==> src/rtl/cd_seg7_pkg.sv <==
// rtl/cd_seg7_pkg.sv - shared glyph constants and scan state type for the 7-seg scan controller
//
// Purpose : single home for the hex glyph table and the scan FSM state encoding.
// Contents: SEG_0..SEG_F  7-bit glyphs {a,b,c,d,e,f,g}, bit6 = a, active-high
//           SEG_OFF       all segments dark
//           scan_state_e  ST_BLANK (anti-ghost gap) / ST_SHOW (digit driven)

package cd_seg7_pkg;

    localparam logic [6:0] SEG_0   = 7'b1111110;
    localparam logic [6:0] SEG_1   = 7'b0110000;
    localparam logic [6:0] SEG_2   = 7'b1101101;
    localparam logic [6:0] SEG_3   = 7'b1111001;
    localparam logic [6:0] SEG_4   = 7'b0110011;
    localparam logic [6:0] SEG_5   = 7'b1011011;
    localparam logic [6:0] SEG_6   = 7'b1011111;
    localparam logic [6:0] SEG_7   = 7'b1110000;
    localparam logic [6:0] SEG_8   = 7'b1111111;
    localparam logic [6:0] SEG_9   = 7'b1111011;
    localparam logic [6:0] SEG_A   = 7'b1110111;
    localparam logic [6:0] SEG_B   = 7'b0011111;
    localparam logic [6:0] SEG_C   = 7'b1001110;
    localparam logic [6:0] SEG_D   = 7'b0111101;
    localparam logic [6:0] SEG_E   = 7'b1001111;
    localparam logic [6:0] SEG_F   = 7'b1000111;
    localparam logic [6:0] SEG_OFF = 7'b0000000;

    typedef enum logic {
        ST_BLANK = 1'b0,
        ST_SHOW  = 1'b1
    } scan_state_e;

endpackage

==> src/rtl/cd_hex7seg_dec.sv <==
// rtl/cd_hex7seg_dec.sv - combinational 4-bit hex to 7-segment glyph decoder
//
// Purpose: one shared decoder; the scan controller feeds it the nibble of the
//          digit currently being scanned.
// Ports  : nib_i  [3:0]  hex value 0..F
//          seg_o  [6:0]  glyph {a,b,c,d,e,f,g}, bit6 = a, active-high

module cd_hex7seg_dec
    import cd_seg7_pkg::*;
(
    input  logic [3:0] nib_i,
    output logic [6:0] seg_o
);

    always_comb begin
        seg_o = SEG_OFF;
        case (nib_i)
            4'h0: seg_o = SEG_0;
            4'h1: seg_o = SEG_1;
            4'h2: seg_o = SEG_2;
            4'h3: seg_o = SEG_3;
            4'h4: seg_o = SEG_4;
            4'h5: seg_o = SEG_5;
            4'h6: seg_o = SEG_6;
            4'h7: seg_o = SEG_7;
            4'h8: seg_o = SEG_8;
            4'h9: seg_o = SEG_9;
            4'hA: seg_o = SEG_A;
            4'hB: seg_o = SEG_B;
            4'hC: seg_o = SEG_C;
            4'hD: seg_o = SEG_D;
            4'hE: seg_o = SEG_E;
            4'hF: seg_o = SEG_F;
            default: seg_o = SEG_OFF;
        endcase
    end

endmodule

==> src/rtl/cd_seg7_scan_ctrl.sv <==
// rtl/cd_seg7_scan_ctrl.sv - time-multiplexed N-digit 7-segment scan controller
//
// Purpose: scans N_DIGITS digits one at a time through a single shared decoder.
//          Each digit slot is REFRESH_DIV cycles: BLANK_CYCLES with every anode
//          off (anti-ghosting), then the digit is driven. New values are staged
//          in a pending register and copied to the displayed (shadow) register
//          only at the frame boundary, so a frame never mixes old and new digits.
// Ports  : clk        system clock, rising edge
//          rst_n      asynchronous reset, active-low
//          load_i     1-cycle strobe capturing digits_i/dp_i
//          digits_i   nibble k = digit k (digit 0 least significant)
//          dp_i       decimal point per digit, 1 = lit
//          en_i       per-digit enable, live; 0 keeps the anode off
//          lzb_i      leading-zero blanking enable, live
//          an_o       anode select, one-hot, polarity per AN_ACTIVE_LOW
//          seg_o      segments {a..g}, bit6 = a, active-high
//          dp_o       decimal point, active-high
//          frame_o    pulse aligned with the last output cycle of digit N_DIGITS-1

module cd_seg7_scan_ctrl
    import cd_seg7_pkg::*;
#(
    parameter int N_DIGITS      = 4,
    parameter int REFRESH_DIV   = 100000,
    parameter int BLANK_CYCLES  = 16,
    parameter bit AN_ACTIVE_LOW = 1'b1
) (
    input  logic                    clk,
    input  logic                    rst_n,
    input  logic                    load_i,
    input  logic [4*N_DIGITS-1:0]   digits_i,
    input  logic [N_DIGITS-1:0]     dp_i,
    input  logic [N_DIGITS-1:0]     en_i,
    input  logic                    lzb_i,
    output logic [N_DIGITS-1:0]     an_o,
    output logic [6:0]              seg_o,
    output logic                    dp_o,
    output logic                    frame_o
);

    localparam int CNT_W = $clog2(REFRESH_DIV);
    localparam int IDX_W = (N_DIGITS > 1) ? $clog2(N_DIGITS) : 1;

    localparam logic [CNT_W-1:0]    CNT_LAST       = CNT_W'(REFRESH_DIV - 1);
    localparam logic [CNT_W-1:0]    CNT_BLANK_LAST = CNT_W'(BLANK_CYCLES - 1);
    localparam logic [IDX_W-1:0]    IDX_LAST       = IDX_W'(N_DIGITS - 1);
    // Inactive anode level; XOR with a one-hot yields the active pattern
    // for either polarity.
    localparam logic [N_DIGITS-1:0] AN_OFF         = {N_DIGITS{AN_ACTIVE_LOW}};

    // ---------------------------------------------------------------
    // State
    // ---------------------------------------------------------------
    scan_state_e               st_q, st_d;
    logic [CNT_W-1:0]          cnt_q, cnt_d;
    logic [IDX_W-1:0]          idx_q, idx_d;

    logic [4*N_DIGITS-1:0]     pend_q, pend_d;
    logic [N_DIGITS-1:0]       pend_dp_q, pend_dp_d;
    logic                      pend_v_q, pend_v_d;
    logic [4*N_DIGITS-1:0]     shd_q, shd_d;
    logic [N_DIGITS-1:0]       shd_dp_q, shd_dp_d;

    logic [N_DIGITS-1:0]       an_q, an_d;
    logic [6:0]                seg_q, seg_d;
    logic                      dp_q, dp_d;
    logic                      frame_q, frame_d;

    logic                      slot_end;
    logic                      frame_end;

    assign slot_end  = (cnt_q == CNT_LAST);
    assign frame_end = slot_end && (idx_q == IDX_LAST);

    always_ff @(posedge clk or negedge rst_n) begin
        if (!rst_n) begin
            st_q      <= ST_BLANK;
            cnt_q     <= '0;
            idx_q     <= '0;
            pend_q    <= '0;
            pend_dp_q <= '0;
            pend_v_q  <= 1'b0;
            shd_q     <= '0;
            shd_dp_q  <= '0;
            an_q      <= AN_OFF;
            seg_q     <= SEG_OFF;
            dp_q      <= 1'b0;
            frame_q   <= 1'b0;
        end else begin
            st_q      <= st_d;
            cnt_q     <= cnt_d;
            idx_q     <= idx_d;
            pend_q    <= pend_d;
            pend_dp_q <= pend_dp_d;
            pend_v_q  <= pend_v_d;
            shd_q     <= shd_d;
            shd_dp_q  <= shd_dp_d;
            an_q      <= an_d;
            seg_q     <= seg_d;
            dp_q      <= dp_d;
            frame_q   <= frame_d;
        end
    end

    // ---------------------------------------------------------------
    // Scan FSM: slot counter and digit index
    // ---------------------------------------------------------------
    always_comb begin
        st_d  = st_q;
        cnt_d = cnt_q + 1'b1;
        idx_d = idx_q;
        case (st_q)
            ST_BLANK: begin
                if (cnt_q == CNT_BLANK_LAST) begin
                    st_d = ST_SHOW;
                end
            end
            ST_SHOW: begin
                if (slot_end) begin
                    st_d  = ST_BLANK;
                    cnt_d = '0;
                    idx_d = (idx_q == IDX_LAST) ? '0 : idx_q + 1'b1;
                end
            end
        endcase
    end

    // ---------------------------------------------------------------
    // Pending / shadow registers
    // A load on the boundary cycle itself bypasses pending so it lands in
    // the very next frame instead of waiting a whole extra frame.
    // ---------------------------------------------------------------
    always_comb begin
        pend_d    = pend_q;
        pend_dp_d = pend_dp_q;
        pend_v_d  = pend_v_q;
        shd_d     = shd_q;
        shd_dp_d  = shd_dp_q;
        if (frame_end) begin
            if (load_i) begin
                shd_d    = digits_i;
                shd_dp_d = dp_i;
                pend_v_d = 1'b0;
            end else if (pend_v_q) begin
                shd_d    = pend_q;
                shd_dp_d = pend_dp_q;
                pend_v_d = 1'b0;
            end
        end else if (load_i) begin
            pend_d    = digits_i;
            pend_dp_d = dp_i;
            pend_v_d  = 1'b1;
        end
    end

    // ---------------------------------------------------------------
    // Leading-zero blanking: walk down from the top digit; a digit is
    // blanked while every nibble from it upward is zero. Digit 0 is never
    // considered, so a value of zero still shows a single '0'.
    // ---------------------------------------------------------------
    logic [N_DIGITS-1:0] blank_vec;
    logic                zero_run;

    always_comb begin
        blank_vec = '0;
        zero_run  = lzb_i;
        for (int k = N_DIGITS - 1; k >= 1; k--) begin
            zero_run     = zero_run && (shd_q[4*k +: 4] == 4'h0);
            blank_vec[k] = zero_run;
        end
    end

    // ---------------------------------------------------------------
    // Shared decoder and registered outputs
    // ---------------------------------------------------------------
    logic [3:0]          cur_nib;
    logic [6:0]          dec_seg;
    logic [N_DIGITS-1:0] onehot;
    logic                drive;

    assign cur_nib = shd_q[4*int'(idx_q) +: 4];
    assign onehot  = {{(N_DIGITS-1){1'b0}}, 1'b1} << idx_q;
    assign drive   = (st_q == ST_SHOW) && en_i[idx_q] && !blank_vec[idx_q];

    cd_hex7seg_dec u_dec (
        .nib_i (cur_nib),
        .seg_o (dec_seg)
    );

    always_comb begin
        an_d    = AN_OFF;
        seg_d   = SEG_OFF;
        dp_d    = 1'b0;
        frame_d = frame_end;
        if (drive) begin
            an_d  = AN_OFF ^ onehot;
            seg_d = dec_seg;
            dp_d  = shd_dp_q[idx_q];
        end
    end

    assign an_o    = an_q;
    assign seg_o   = seg_q;
    assign dp_o    = dp_q;
    assign frame_o = frame_q;

endmodule

==> config.mk <==
export PLATFORM = asap7
export DESIGN_NAME = cd_seg7_scan_ctrl
export DESIGN_NICKNAME = d
export VERILOG_FILES = /design/src/rtl/cd_seg7_pkg.sv /design/src/rtl/cd_hex7seg_dec.sv /design/src/rtl/cd_seg7_scan_ctrl.sv
export SDC_FILE = /design/constraint.sdc
export NUM_CORES = 1
export LEC_CHECK = 0
export ABC_CLOCK_PERIOD_IN_PS = 353
export BUFFER_PORTS_ARGS = -buffer_cell BUFx2_ASAP7_75t_R
export CORE_MARGIN = 1
export CORE_UTILIZATION = 49
export CORNER = TC
export CTS_CLUSTER_DIAMETER = 20
export DETAILED_ROUTE_END_ITERATION = 10
export GPL_ROUTABILITY_DRIVEN = 0
export GPL_TIMING_DRIVEN = 0
export PLACE_DENSITY = 0.79
export SLEW_MARGIN = 30
export SYNTH_ARGS = -nofsm -noshare
export SYNTH_HDL_FRONTEND = slang
export SYNTH_HIERARCHICAL = 1
export SYNTH_MINIMUM_KEEP_SIZE = 0
export SYNTH_SLANG_ARGS = --single-unit
==> constraint.sdc <==
# times in ps, capacitances in fF
create_clock -name clk -period 353 [get_ports clk]
set_input_delay 17.65 -clock clk [delete_from_list [all_inputs] [get_ports clk]]
set_output_delay 17.65 -clock clk [all_outputs]
set_load 1 [all_outputs]
Yosys cells after proc, flatten, opt, wreduce, memory -nomap -nowiden
Memories as Yosys holds them, arrays and structs flattened.
Index checks and enable logic that the tools add are counted.
- register bits after elaboration: 74
- memory bits (read-only): 112
- bits of input ports: 28
- output and inout port bits: 13
- logic and storage cells: 60
- memories: 1
- $add $sub $neg: 2
- magnitude comparators: 1
- eq/ne operators: 3
- shifts and indexed selects: 2
- muxes and demuxes: 21
- bitwise gates (word level): 3
- reduce and logical (&&, ||, !) cells: 15
- memory list (name ; words ; bits a word ; read ports ; clocked after memory_dff ; write ports ; line ; text):
    (no name shown) ; 16 ; 7 ; 1 ; 0 ; 0 ; cd_hex7seg_dec.sv:17 ; case (nib_i)
- operators with widths (operator ; count):
    17-bit two-way mux ; 2
    16-bit two-way mux ; 2
    17-bit by 1-bit adder with 17-bit output, second input constant ; 1
    17-bit == test, second input constant ; 1
    17-bit by 4-bit == test with 1-bit output, second input constant ; 1
    16-bit by 5-bit variable part select with 4-bit output ; 1
    4-bit logical NOT ; 3
    4-bit two-way mux ; 3
    1-bit two-way mux ; 8
    7-bit two-way mux ; 1
    1-bit binary-select mux with 2-bit select ; 3
    1-bit logical AND ; 6
    2-bit AND reduction ; 3
    4-bit inverter ; 1
    2-bit nonzero test ; 2
    1-bit by 2-bit left shift with 4-bit output, first input constant ; 1
    2-bit by 3-bit less-than comparator with 1-bit output, second input constant ; 1
    2-bit by 1-bit adder with 2-bit output, second input constant ; 1
    2-bit == test, second input constant ; 1
    2-bit two-way mux ; 1
    1-bit inverter ; 2
    1-bit one-hot mux with 2 select lines ; 1
    1-bit logical NOT ; 1

Depth between registers and ports, before layout
Gate-level depths: netlist of run 1.
- depth after elaboration: 9
- depth in mapped cells: 11

Modules after synthesis
The synthesis of run 1 kept the hierarchy.
- by module, submodules not included (module ; instances ; cells an instance ; area each (um2) ; seq. area each (um2)):
    cd_seg7_scan_ctrl ; 1 ; 340 ; 54.281 ; 28.052
    cd_hex7seg_dec ; 1 ; 31 ; 3.310 ; 0.000

Worst setup path before layout of run 1
Ideal clock, no wire load.
- path kind: reg2reg
- start: register idx_q[0]
- end: register seg_q[0], in the netlist seg_o[0]
- arrival: 342.1 ps
- required time: 344.7 ps
- slack: 2.6 ps
- cell stages (with the launch flop): 11
- period minus slack after synthesis: 350.4 ps
- path through: DFFASRHQNx1 BUFx2 BUFx2 BUFx2 AND2x2 AOI21x1 AO21x1 INVx1 OR4x1 OA211x2 AND3x1
- elaborated cells between the ends (all ways): 10
- RTL lines (what ; line ; text):
    start: declaration ; cd_seg7_scan_ctrl.sv:56 ; logic [IDX_W-1:0] idx_q, idx_d;
    start signal: assignment ; cd_seg7_scan_ctrl.sv:92 ; idx_q <= idx_d;
    16-bit by 5-bit variable part select with 4-bit output ; cd_seg7_scan_ctrl.sv:181 ; assign cur_nib = shd_q[4*int'(idx_q) +: 4];
    via cur_nib[3] ; cd_seg7_scan_ctrl.sv:176 ; logic [3:0] cur_nib;
    memory read 16 x 7 bit ; - ;
    via dec_seg[0] ; cd_seg7_scan_ctrl.sv:177 ; logic [6:0] dec_seg;
    7-bit two-way mux ; cd_seg7_scan_ctrl.sv:195 ; if (drive) begin
    via seg_d[0] ; cd_seg7_scan_ctrl.sv:65 ; logic [6:0] seg_q, seg_d;
    end signal: assignment ; cd_seg7_scan_ctrl.sv:99 ; seg_q <= seg_d;
    end: declaration ; cd_seg7_scan_ctrl.sv:65 ;
The timed path passes the listed nets, and every way through them passes these cells. The select of a mux whose other input is x is not followed.
A chain may end at the register's enable or synchronous reset.

Worst setup path after layout of run 1
- start: register idx_q[1]
- end: register seg_q[6], in the netlist seg_o[6]
The elaborated chain is that of the path after synthesis.

==> key figures, run 1 <==
Pwr
  • Combinational Power Share: 13.5%
  • LEAKAGE: 55.45 nW
  • Net switching power figure: 0.1176 mW
  • Internal: 0.2832 mW
  • Sw Share: 29.34%
  • Pwr Total: 0.4009 mW
  • Clock power share: 37.5%
  • Pwr dens: 5619 nW/µm²
  • Worst vdd ir: 3.135 mV
  • Seq pwr share: 49.0%

Timing
  • Setup repair after global routing missed its margin: false
  • Fin crit share: 97.60%
  • Setup Skew: 4.439 ps
  • Final hold vios: 0
  • Crit path time final: 344.5 ps
  • Fmax: 2.903 GHz
  • Relative slew slack: 77.15%
  • Max Slew Vio Count: 0
  • Setup-failing EPs final: 0
  • Least-Margin Pin Slew: 73.13 ps

Synthesis
  • Commonest cells in the netlist: 74 x DFFASRHQNx1, 32 x NAND2x1, 30 x INVx1, 25 x AND4x1, 24 x OA21x2
  • Top post-synthesis cells by area: DFFASRHQNx1 49%, OAI22x1 5.1%, NAND2x1 4.9%
  • FFs w/ async S/R, synth: 100.0%
  • Largest area contributor in the netlist: DFFASRHQNx1
  • Most common cell in the netlist: DFFASRHQNx1
  • Synth Register Bits: 74
  • Syn Area/Cell: 0.1552 µm²
  • Syn Inst Count: 371
  • Synth Flop Type: DFFASRHQNx1
  • YS warnings: 33
  • Yosys top cell area share: 48.71%
  • Synth unique cells: 32
  • Cell Area, Synth: 57.59 µm²
  • Sequential fraction of the synthesis area: 48.71%

Clocking
  • Clk root buf: BUFx4
  • Post-CTS Setup Bufs: 0
  • Total CTS buffers: 9
  • H-tree depth: 3
  • Max clock buf depth: 2
  • CTS tree: done
  • Later-pin clock latency in the skew report: 62 ps
  • Clock transition at path regs: 24 ps
  • TritonCTS Sinks: 74

Worst setup path
  • Crit end category: flop
  • Critical Path RT: 410 ps
  • Setup crit end: seg_o[6]
  • Crit path launch: idx_q[1]
  • Worst-path cell chain: BUFx2 -> INVx1 -> BUFx2 -> OA211x2 -> AO21x2 -> OR2x6 -> OR3x1 -> OA211x2 -> AND3x1
  • CP Launch Type: flop
  • Worst R2R Start: idx_q[1]
  • Slowest stage cell on the critical path: DFFASRHQNx1
  • Reg2reg end: seg_o[6]
  • Worst Path Arrival: 401 ps
  • Worst Path Max Fanout: 10
  • Setup CP Type: flop to flop
  • R2r setup slk: 8 ps
  • Max incr delay on CP: 56 ps
  • R2r worst-path depth: 9

Final layout
  • Area added between synthesis and finish: 23.90%
  • Antenna diodes: 0
  • Final #Nets: 568
  • Layout cell share with drive strength beyond 1: 37.32%
  • Fin cells: 622
  • Design area: 71.35 µm²

Place
  • Port Buffers: 39
  • Placed insts: 561
  • Area post-placement: 65.92 µm²
  • Hpwl dp: 737.4 µm

Routing
  • WL final: 1000 µm
  • DRC errors left: 0
  • Via Count: 4043
  • Avg WL per Cell: 1.608 µm
  • Via-per-instance ratio: 6.500
  • DR iter-0 viols: 100
  • Pre-Repair DR Iteration Count: 4
  • Post-DRT Antenna Nets: 0

GRT
  • First-pass GRT wire length: 1723 µm
  • Grt M2 use: 17.87%
  • Pin count of the biggest net entering global routing: 75
  • GRT Util Overall: 7.733%
  • M4 Usage GRT: 2.658%
  • GR Layer Usage M3: 15.68%
  • GRT overflow: 0
  • GRT Max-Usage Layer: M2
  • Number of global-route vias before repair: 3909

Floorplanning
  • Core area: 113.7 µm²
  • Chip Height: 12.84 µm
  • Io pins: 41
  • Cell row count: 39
  • Die Wd: 12.84 µm
  • Die ar.: 164.9 µm²
  • Initial Util: 50.64%

Hold path
  • Min-delay worst type: input pin to asynchronous set/reset pin

Flow run
  • Max cap viols: 0

Status
  • Status: complete, no violations
-- registers in the layout, summed over array words and instances, names as in the netlist --
name and flops:
an_o 4, cnt_q 17, dp_o 1, frame_o 1, idx_q 2, pend_dp_q 4
pend_q 16, pend_v_q 1, seg_o 7, shd_dp_q 4, shd_q 16, st_q 1
-- per-stage QoR --
step	setup WS (ps)	utilization, %	hold slack (ps)	setup TNS (ps)
final	8.483	62.74	1.017	0
after global placement	-17.45	57.95	45.63	-65.78
after global routing	2.351	62.74	2.047	0
after CTS	1.299	62.03	6.084	0
after detailed placement	-20.71	57.96	45.88	-84.77
after floorplan	2.628	-	-9.018	0
-- cells by family after synthesis --
family	synth area share (%)
AO/OA/AOI/OAI	20.84
AND/OR/NAND/NOR	20.51
other	0.07595
XOR/XNOR	3.342
adder cells (fa/ha/maj)	0.2532
buffers and inverters	6.278
flip-flops	48.71
-- routing by layer --
layer	share of wire, %	wire length, µm
M2	38	375
M3	49	492
M4	11	112
M5	1.9	19
M6	0	0
M7	0	0
-- what timing repair did --
action / CTS / global route
resized for setup: 3 / 2
cloned: 0 / 0
hold endpoints to repair: 57 / 17
setup endpoints to repair: 6 / 4
hold buffers: 43 / 2
-- cells in the final DEF (no fill, tap or decap), drive strengths merged, types with 3 or more instances in the layout --
cell	synthesis	layout
AND2	8	8
AND3	12	12
AND4	25	25
AND5	4	4
AO21	6	6
AOI21	22	22
BUF	27	123
DFFASRHQN	74	74
INV	32	36
NAND2	32	32
NOR2	4	4
OA21	24	24
OA211	16	16
OAI21	10	10
OAI22	20	20
OR2	6	6
OR3	14	14
OR4	12	12
OR5	3	3
TIEHI	1	74
XOR2	10	10
-- worst min path at each step --
stage / startpoint / end / cells after the start
detailed placement: digits_i[13] / pend_q[13] / 3
CTS: load_i / pend_q[0] / 4
global placement: dp_i[2] / pend_dp_q[2] / 3
global route: rst_n / cnt_q[13] / 4
floorplan: rst_n / an_o[0] / 0
finish: rst_n / cnt_q[13] / 4
-- power groups by stage --
stage	sequential [mW]	clock [mW]	combinational, mW
floorplan	0.202	0	0.0292
global placement	0.202	0	0.0427
detailed placement	0.202	0	0.0432
CTS	0.197	0.152	0.0511
global route	0.197	0.160	0.0574
finish	0.196	0.150	0.0542
-- area by class of cell --
| class | count | area, µm² |
|---|---|---|
| fill | 548 | 42.37 |
| tie | 74 | 3.237 |
| timing repair buffer | 86 | 6.780 |
| sequential | 74 | 28.05 |
| buffer | 26 | 2.070 |
| clock buffer | 11 | 1.196 |
| clock inverter | 4 | 0.3208 |
| inverter | 32 | 1.516 |
| tap | 78 | 2.274 |
| multi-input combinational | 237 | 25.91 |
-- critical path, delay by kind of cell (launching register included) --
kind / cells / cell delay [ps]
AO/OA/AOI/OAI: 3 / 118
buffers and inverters: 3 / 82
flip-flops: 1 / 56
AND/OR/NAND/NOR: 3 / 81
Power figures use the tool's default switching activity.
==> run 2, diff against run 1 <==
GPL_TIMING_DRIVEN = unset   (was 0)
RECOVER_POWER = 25   (was unset)
==> run 2 against run 1 <==
Global-route usage rose by 0.40 points. Largest cell class unchanged. Die area is the same. Utilization fell by 0.67 points. Worst setup slack gained 15 ps. Via count rose by 1.7%. Clock skew hardly changed. Sequential cell count did not move.
==> key figures, run 2 (synthesis results as in run 1) <==
Clocking
  • Clk root buf: BUFx4 (unchanged)
  • Max clock buf depth: 2 (unchanged)
  • Clock transition at path regs: 24 ps (about the same)
  • H-tree depth: 3 (unchanged)
  • Total CTS buffers: 9 (unchanged)
  • Post-CTS Setup Bufs: 0 (unchanged)
  • Post-CTS Resized: 0 (was 3)
  • TritonCTS Sinks: 74 (unchanged)
  • Later-pin clock latency in the skew report: 63 ps (was 62 ps)
  • CTS tree: done (unchanged)

Pwr
  • LEAKAGE: 54.23 nW (was 55.45 nW)
  • Pwr dens: 6102 nW/µm² (was 5619 nW/µm²)
  • Worst vdd ir: 3.074 mV (was 3.135 mV)

Final layout
  • Biggest register: cnt_q (unchanged)
  • Antenna diodes: 0 (unchanged)
  • Most common cell after layout, fill and taps aside: BUFx2 (unchanged)
  • Area added between synthesis and finish: 22.58% (was 23.90%)
  • Commonest cells after routing, fill and taps aside: 88 x BUFx2, 74 x DFFASRHQNx1, 74 x TIEHIx1, 32 x NAND2x1, 30 x INVx1 (was 104 x BUFx2, 74 x DFFASRHQNx1, 74 x TIEHIx1, 32 x NAND2x1, 28 x INVx1)
  • Fin cells: 613 (was 622)
  • Core Util, Final: 62.08% (was 62.74%)
  • Final #Nets: 558 (was 568)
  • Largest regs: cnt_q (17), pend_q (16), shd_q (16) (unchanged)
  • Largest register FFs: 17 (unchanged)
  • Layout cell share with drive strength beyond 1: 35.51% (was 37.32%)
  • Fillers: 538 (was 548)

GRT
  • GR Layer Usage M3: 16.03% (was 15.68%)
  • First-pass GRT wire length: 1767 µm (was 1723 µm)
  • GRT Max-Usage Layer: M2 (unchanged)
  • M4 Usage GRT: 2.658% (unchanged)
  • Grt M2 use: 19.00% (was 17.87%)
  • Pin count of the biggest net entering global routing: 42 (was 75)
  • GRT Util Overall: 8.136% (was 7.733%)
  • Number of global-route vias before repair: 3748 (was 3909)
  • GRT overflow: 0 (unchanged)

Timing
  • Fin crit share: 93.25% (was 97.60%)
  • Fmax: 3.038 GHz (was 2.903 GHz)
  • Max Slew Vio Count: 0 (unchanged)
  • Setup TNS: 0 ps (unchanged)
  • Crit path time final: 329.2 ps (was 344.5 ps)
  • Setup repair after global routing missed its margin: false (unchanged)
  • Setup-failing EPs final: 0 (unchanged)
  • Final hold vios: 0 (unchanged)
  • Relative slew slack: 43.77% (was 77.15%)
  • Setup Skew: 4.433 ps (was 4.439 ps)
  • Least-Margin Pin Slew: 179.9 ps (was 73.13 ps)

Floorplanning
  • Initial Util: 50.64% (unchanged)
  • Cell row count: 39 (unchanged)
  • Core area: 113.7 µm² (unchanged)
  • Chip Height: 12.84 µm (unchanged)
  • Io pins: 41 (unchanged)
  • Die Wd: 12.84 µm (unchanged)
  • Die ar.: 164.9 µm² (unchanged)

Routing
  • DRC errors left: 0 (unchanged)
  • Via Count: 4113 (was 4043)
  • WL final: 1045 µm (was 1000 µm)
  • Via-per-instance ratio: 6.710 (was 6.500)
  • Post-DRT Antenna Nets: 0 (unchanged)
  • Pre-Repair DR Iteration Count: 3 (was 4)
  • Avg WL per Cell: 1.705 µm (was 1.608 µm)
  • DR iter-0 viols: 168 (was 100)

Worst setup path
  • Worst-path cell chain: BUFx3 -> NAND2x1 -> OA211x2 -> AO21x1 -> NAND2x1 -> OR3x1 -> OA211x2 -> AND3x1 (was BUFx2 -> INVx1 -> BUFx2 -> OA211x2 -> AO21x2 -> OR2x6 -> OR3x1 -> OA211x2 -> AND3x1)
  • Worst R2R Start: idx_q[0] (was idx_q[1])
  • R2r worst-path depth: 8 (was 9)
  • R2r setup slk: 24 ps (was 8 ps)
  • Setup CP Type: flop to flop (unchanged)
  • WP depth: 8 (was 9)
  • CP Launch Type: flop (unchanged)
  • Max incr delay on CP: 67 ps (was 56 ps)
  • Worst Path Arrival: 374 ps (was 401 ps)
  • Critical Path RT: 398 ps (was 410 ps)
  • Bufs and invs on worst path: 1 (was 3)
  • Worst Path Max Fanout: 15 (was 10)
  • Crit path launch: idx_q[0] (was idx_q[1])
  • Reg2reg end: seg_o[0] (was seg_o[6])
  • Slowest stage cell on the critical path: DFFASRHQNx1 (unchanged)
  • Setup crit end: seg_o[0] (was seg_o[6])
  • Cell family with most CP delay: compound AO/OA/AOI/OAI gates (unchanged)
  • Crit end category: flop (unchanged)

Status
  • Status: complete, no violations (unchanged)

Hold path
  • Min-delay worst type: input pin to flop (was input pin to asynchronous set/reset pin)
  • Cells on Worst Hold Path: 5

Flow run
  • Max cap viols: 0 (unchanged)

Place
  • Port Buffers: 40 (was 39)
  • Hpwl dp: 729.9 µm (was 737.4 µm)
  • Placed insts: 551 (was 561)
## run 2: cell types whose count changed in the layout (fill, tap and decap cells not counted)
cell,previous run,this run
BUFx2,104,88
BUFx3,5,14
AO21x1,4,6
AO21x2,2,0
BUFx10,1,3
BUFx16f,2,0
INVx1,28,30
INVx2,2,0
INVx3,3,1
BUFx4f,1,0
BUFx8,0,1
## run 2: report_power, final
group | switching [mW] | leakage (nW) | internal (mW) | total, mW
combinational | 0.0278 | 38.5 | 0.0241 | 0.0519
clock | 0.0861 | 2.51 | 0.0962 | 0.182
sequential | 0.00485 | 13.2 | 0.192 | 0.197
total | 0.119 | 54.2 | 0.312 | 0.431
## run 2: area by class of cell
| class | count | area, µm² | area share (%) |
|---|---|---|---|
| clock buffers | 14 | 1.779 | 2.520 |
| clock inverters | 2 | 0.1750 | 0.2478 |
| inverters | 32 | 1.487 | 2.107 |
| multi-input cells | 237 | 25.88 | 36.66 |
| flip-flops and latches | 74 | 28.05 | 39.74 |
| well taps | 78 | 2.274 | 3.222 |
| tie cells | 74 | 3.237 | 4.585 |
| repair buffers | 102 | 7.713 | 10.93 |
## run 2: worst min-delay path by stage
stage,endpoint,start
finish,pend_dp_q[1],dp_i[1]
global route,pend_q[9],digits_i[9]
CTS,pend_dp_q[3],dp_i[3]
detailed placement,pend_q[1],digits_i[1]
global placement,pend_q[2],digits_i[2]
floorplan,an_o[0],rst_n
## run 2: worst reg2reg max path: stages, from the launching register on
cell,delay [ps]
DFFASRHQNx1,67
BUFx3,38
NAND2x1,14
OA211x2,36
AO21x1,52
NAND2x1,33
OR3x1,21
OA211x2,26
AND3x1,24
## run 2: routing by layer
metal | wire length (µm) | part of all wire (%)
M7 | 0 | 0
M6 | 0 | 0
M5 | 20 | 1.9
M4 | 107 | 10
M3 | 531 | 51
M2 | 385 | 37
## run 2: repair_timing
| item | in CTS | in global routing |
|---|---|---|
| endpoints found under the hold margin | 50 | 0 |
| hold buffers | 46 | 0 |
| endpoints found under the setup margin | 0 | 0 |
## run 2: stage by stage
stage	total power, mW	hold slack, ps	worst slack, ps	instance area, µm²
detailed placement	0.2453	45.51	30.14	65.36
finish	0.4308	8.898	23.81	70.60
CTS	0.4326	7.226	27.26	70.67
floorplan	0.2309	-9.018	2.628	60.78
global placement	0.2448	45.36	38.81	65.36
global route	0.4455	6.656	14.90	70.60
==> run 3, diff against run 2 <==
REMOVE_ABC_BUFFERS = 1   (was unset)
==> run 3 against run 2 <==
The run now ends with max-slew violations unresolved. Global-route usage fell by 0.46 points. Largest cell class unchanged. Clock skew down 0.46 ps. Sequential share of layout area rose by 0.18 points. Cell count shrank 0.65%.
==> key figures, run 3 (synthesis results as in run 1) <==
Clocking
  • Clock transition at path regs: 24 ps (about the same)
  • Total CTS buffers: 9 (unchanged)
  • Later-pin clock latency in the skew report: 63 ps (about the same)
  • Max clock buf depth: 2 (unchanged)
  • TritonCTS Sinks: 74 (unchanged)
  • H-tree depth: 3 (unchanged)
  • Clk root buf: BUFx4 (unchanged)
  • CTS tree: done (unchanged)
  • Post-CTS Resized: 0 (unchanged)

Floorplanning
  • Core area: 113.7 µm² (unchanged)
  • Die Wd: 12.84 µm (unchanged)
  • Cell row count: 39 (unchanged)
  • Initial Util: 50.64% (unchanged)
  • Io pins: 41 (unchanged)
  • Chip Height: 12.84 µm (unchanged)
  • Die ar.: 164.9 µm² (unchanged)

Timing
  • Crit path time final: 330.0 ps (was 329.2 ps)
  • Setup TNS: 0 ps (unchanged)
  • Setup repair after global routing missed its margin: false (unchanged)
  • Least-Margin Pin Slew: 323.1 ps (was 179.9 ps)
  • Hold slack: 9.442 ps (was 8.898 ps)
  • Fmax: 3.030 GHz (was 3.038 GHz)
  • Final hold vios: 0 (unchanged)
  • Setup-failing EPs final: 0 (unchanged)
  • Max Slew Vio Count: 57 (was 0)
  • Relative slew slack: -0.9723% (was 43.77%)
  • Setup Skew: 3.973 ps (was 4.433 ps)
  • Fin crit share: 93.48% (was 93.25%)

Routing
  • Via-per-instance ratio: 6.767 (was 6.710)
  • WL final: 999 µm (was 1045 µm)
  • DR iter-0 viols: 94 (was 168)
  • Post-DRT Antenna Nets: 0 (unchanged)
  • Pre-Repair DR Iteration Count: 4 (was 3)
  • Via Count: 4121 (was 4113)
  • Avg WL per Cell: 1.640 µm (was 1.705 µm)
  • DRC errors left: 0 (unchanged)

Final layout
  • Largest register FFs: 17 (unchanged)
  • Design area: 70.28 µm² (was 70.60 µm²)
  • Area added between synthesis and finish: 22.03% (was 22.58%)
  • Final #Nets: 554 (was 558)
  • Biggest register: cnt_q (unchanged)
  • Most common cell after layout, fill and taps aside: BUFx2 (unchanged)
  • Antenna diodes: 0 (unchanged)
  • Commonest cells after routing, fill and taps aside: 84 x BUFx2, 74 x DFFASRHQNx1, 74 x TIEHIx1, 32 x NAND2x1, 30 x INVx1 (was 88 x BUFx2, 74 x DFFASRHQNx1, 74 x TIEHIx1, 32 x NAND2x1, 30 x INVx1)
  • Largest regs: cnt_q (17), pend_q (16), shd_q (16) (unchanged)
  • Layout cell share with drive strength beyond 1: 35.03% (was 35.51%)

Worst setup path
  • Crit end category: flop (unchanged)
  • Worst Path Arrival: 375 ps (was 374 ps)
  • CP Launch Type: flop (unchanged)
  • Worst Path Max Fanout: 15 (unchanged)
  • Setup CP Type: flop to flop (unchanged)
  • R2r setup slk: 23 ps (was 24 ps)
  • Critical Path RT: 398 ps (about the same)

Pwr
  • LEAKAGE: 54.01 nW (was 54.23 nW)
  • Worst vdd ir: 2.557 mV (was 3.074 mV)
  • Pwr dens: 5950 nW/µm² (was 6102 nW/µm²)
  • Pwr Total: 0.4181 mW (was 0.4308 mW)

GRT
  • Pin count of the biggest net entering global routing: 75 (was 42)
  • GRT overflow: 0 (unchanged)
  • Number of global-route vias before repair: 3759 (was 3748)
  • First-pass GRT wire length: 1677 µm (was 1767 µm)
  • GRT Util Overall: 7.673% (was 8.136%)

Place
  • Area post-placement: 65.48 µm² (was 65.36 µm²)
  • Port Buffers: 40 (unchanged)
  • Hpwl dp: 705.3 µm (was 729.9 µm)

Hold path
  • Min-delay worst type: input pin to flop (unchanged)

Flow run
  • Max cap viols: 0 (unchanged)

Status
  • Violated checks: max-slew violations
  • Status: finished, violations left (was complete, no violations)
run 3: changes by cell type in the layout (fill, tap and decap cells not counted), sizes merged:
cell,before,now
BUF,116,111
INV,34,35
run 3: metal layers:
metal  routed length, µm  GRT usage, %
M6                     0             0
M7                     0             0
M3                   496         15.03
M2                   369         17.96
M5                    28         2.819
M4                   104         2.006
run 3: path summary, 6_finish.rpt:
path | startpoint | to | cells past startpoint
worst max-delay path | idx_q[0] | seg_o[0] | 8
worst min-delay path | digits_i[11] | pend_q[11] | 5
worst max register to register | idx_q[0] | seg_o[0] | 8
worst min register to register | pend_q[2] | pend_q[2] | 1
max in group asynchronous | rst_n | an_o[3] | 4
min in group asynchronous | rst_n | pend_q[5] | 4
run 3: metrics by stage:
step	instances	util [%]	setup WS, ps
global placement	551	57.58	40.97
global route	609	61.79	16.96
detailed placement	551	57.58	31.47
floorplan	417	-	-42.16
CTS	609	61.86	26.24
finish	609	61.79	23.01
run 3: where the power goes:
part / leakage (nW) / total, mW / switching [mW] / internal, mW
sequential: 13.2 / 0.197 / 0.00487 / 0.192
clock: 2.25 / 0.170 / 0.0851 / 0.0851
combinational: 38.6 / 0.0511 / 0.0273 / 0.0237
total: 54.0 / 0.418 / 0.117 / 0.301
run 3: cell type report:
| type | instances | area, µm² |
|---|---|---|
| Fill cell | 561 | 43.45 |
| Sequential cell | 74 | 28.05 |
| Timing Repair Buffer | 98 | 7.538 |
| Inverter | 32 | 1.487 |
| Multi-Input combinational cell | 237 | 25.88 |
| Tap cell | 78 | 2.274 |
| Clock buffer | 13 | 1.575 |
| Tie cell | 74 | 3.237 |
| Clock inverter | 3 | 0.2333 |
run 3: critical path: stages, from the launching register on:
cell and delay (ps):
DFFASRHQNx1 67, BUFx3 38, NAND2x1 12, OA211x2 36
AO21x1 52, NAND2x1 32, OR3x1 22, OA211x2 27
AND3x1 24
run 3: what timing repair did:
item / 4_1_cts / 5_1_grt
hold buffers: 42 / 0
endpoints found under the hold margin: 90 / 0
setup buffers: 0 / 0
setup endpoints to repair: 0 / 0
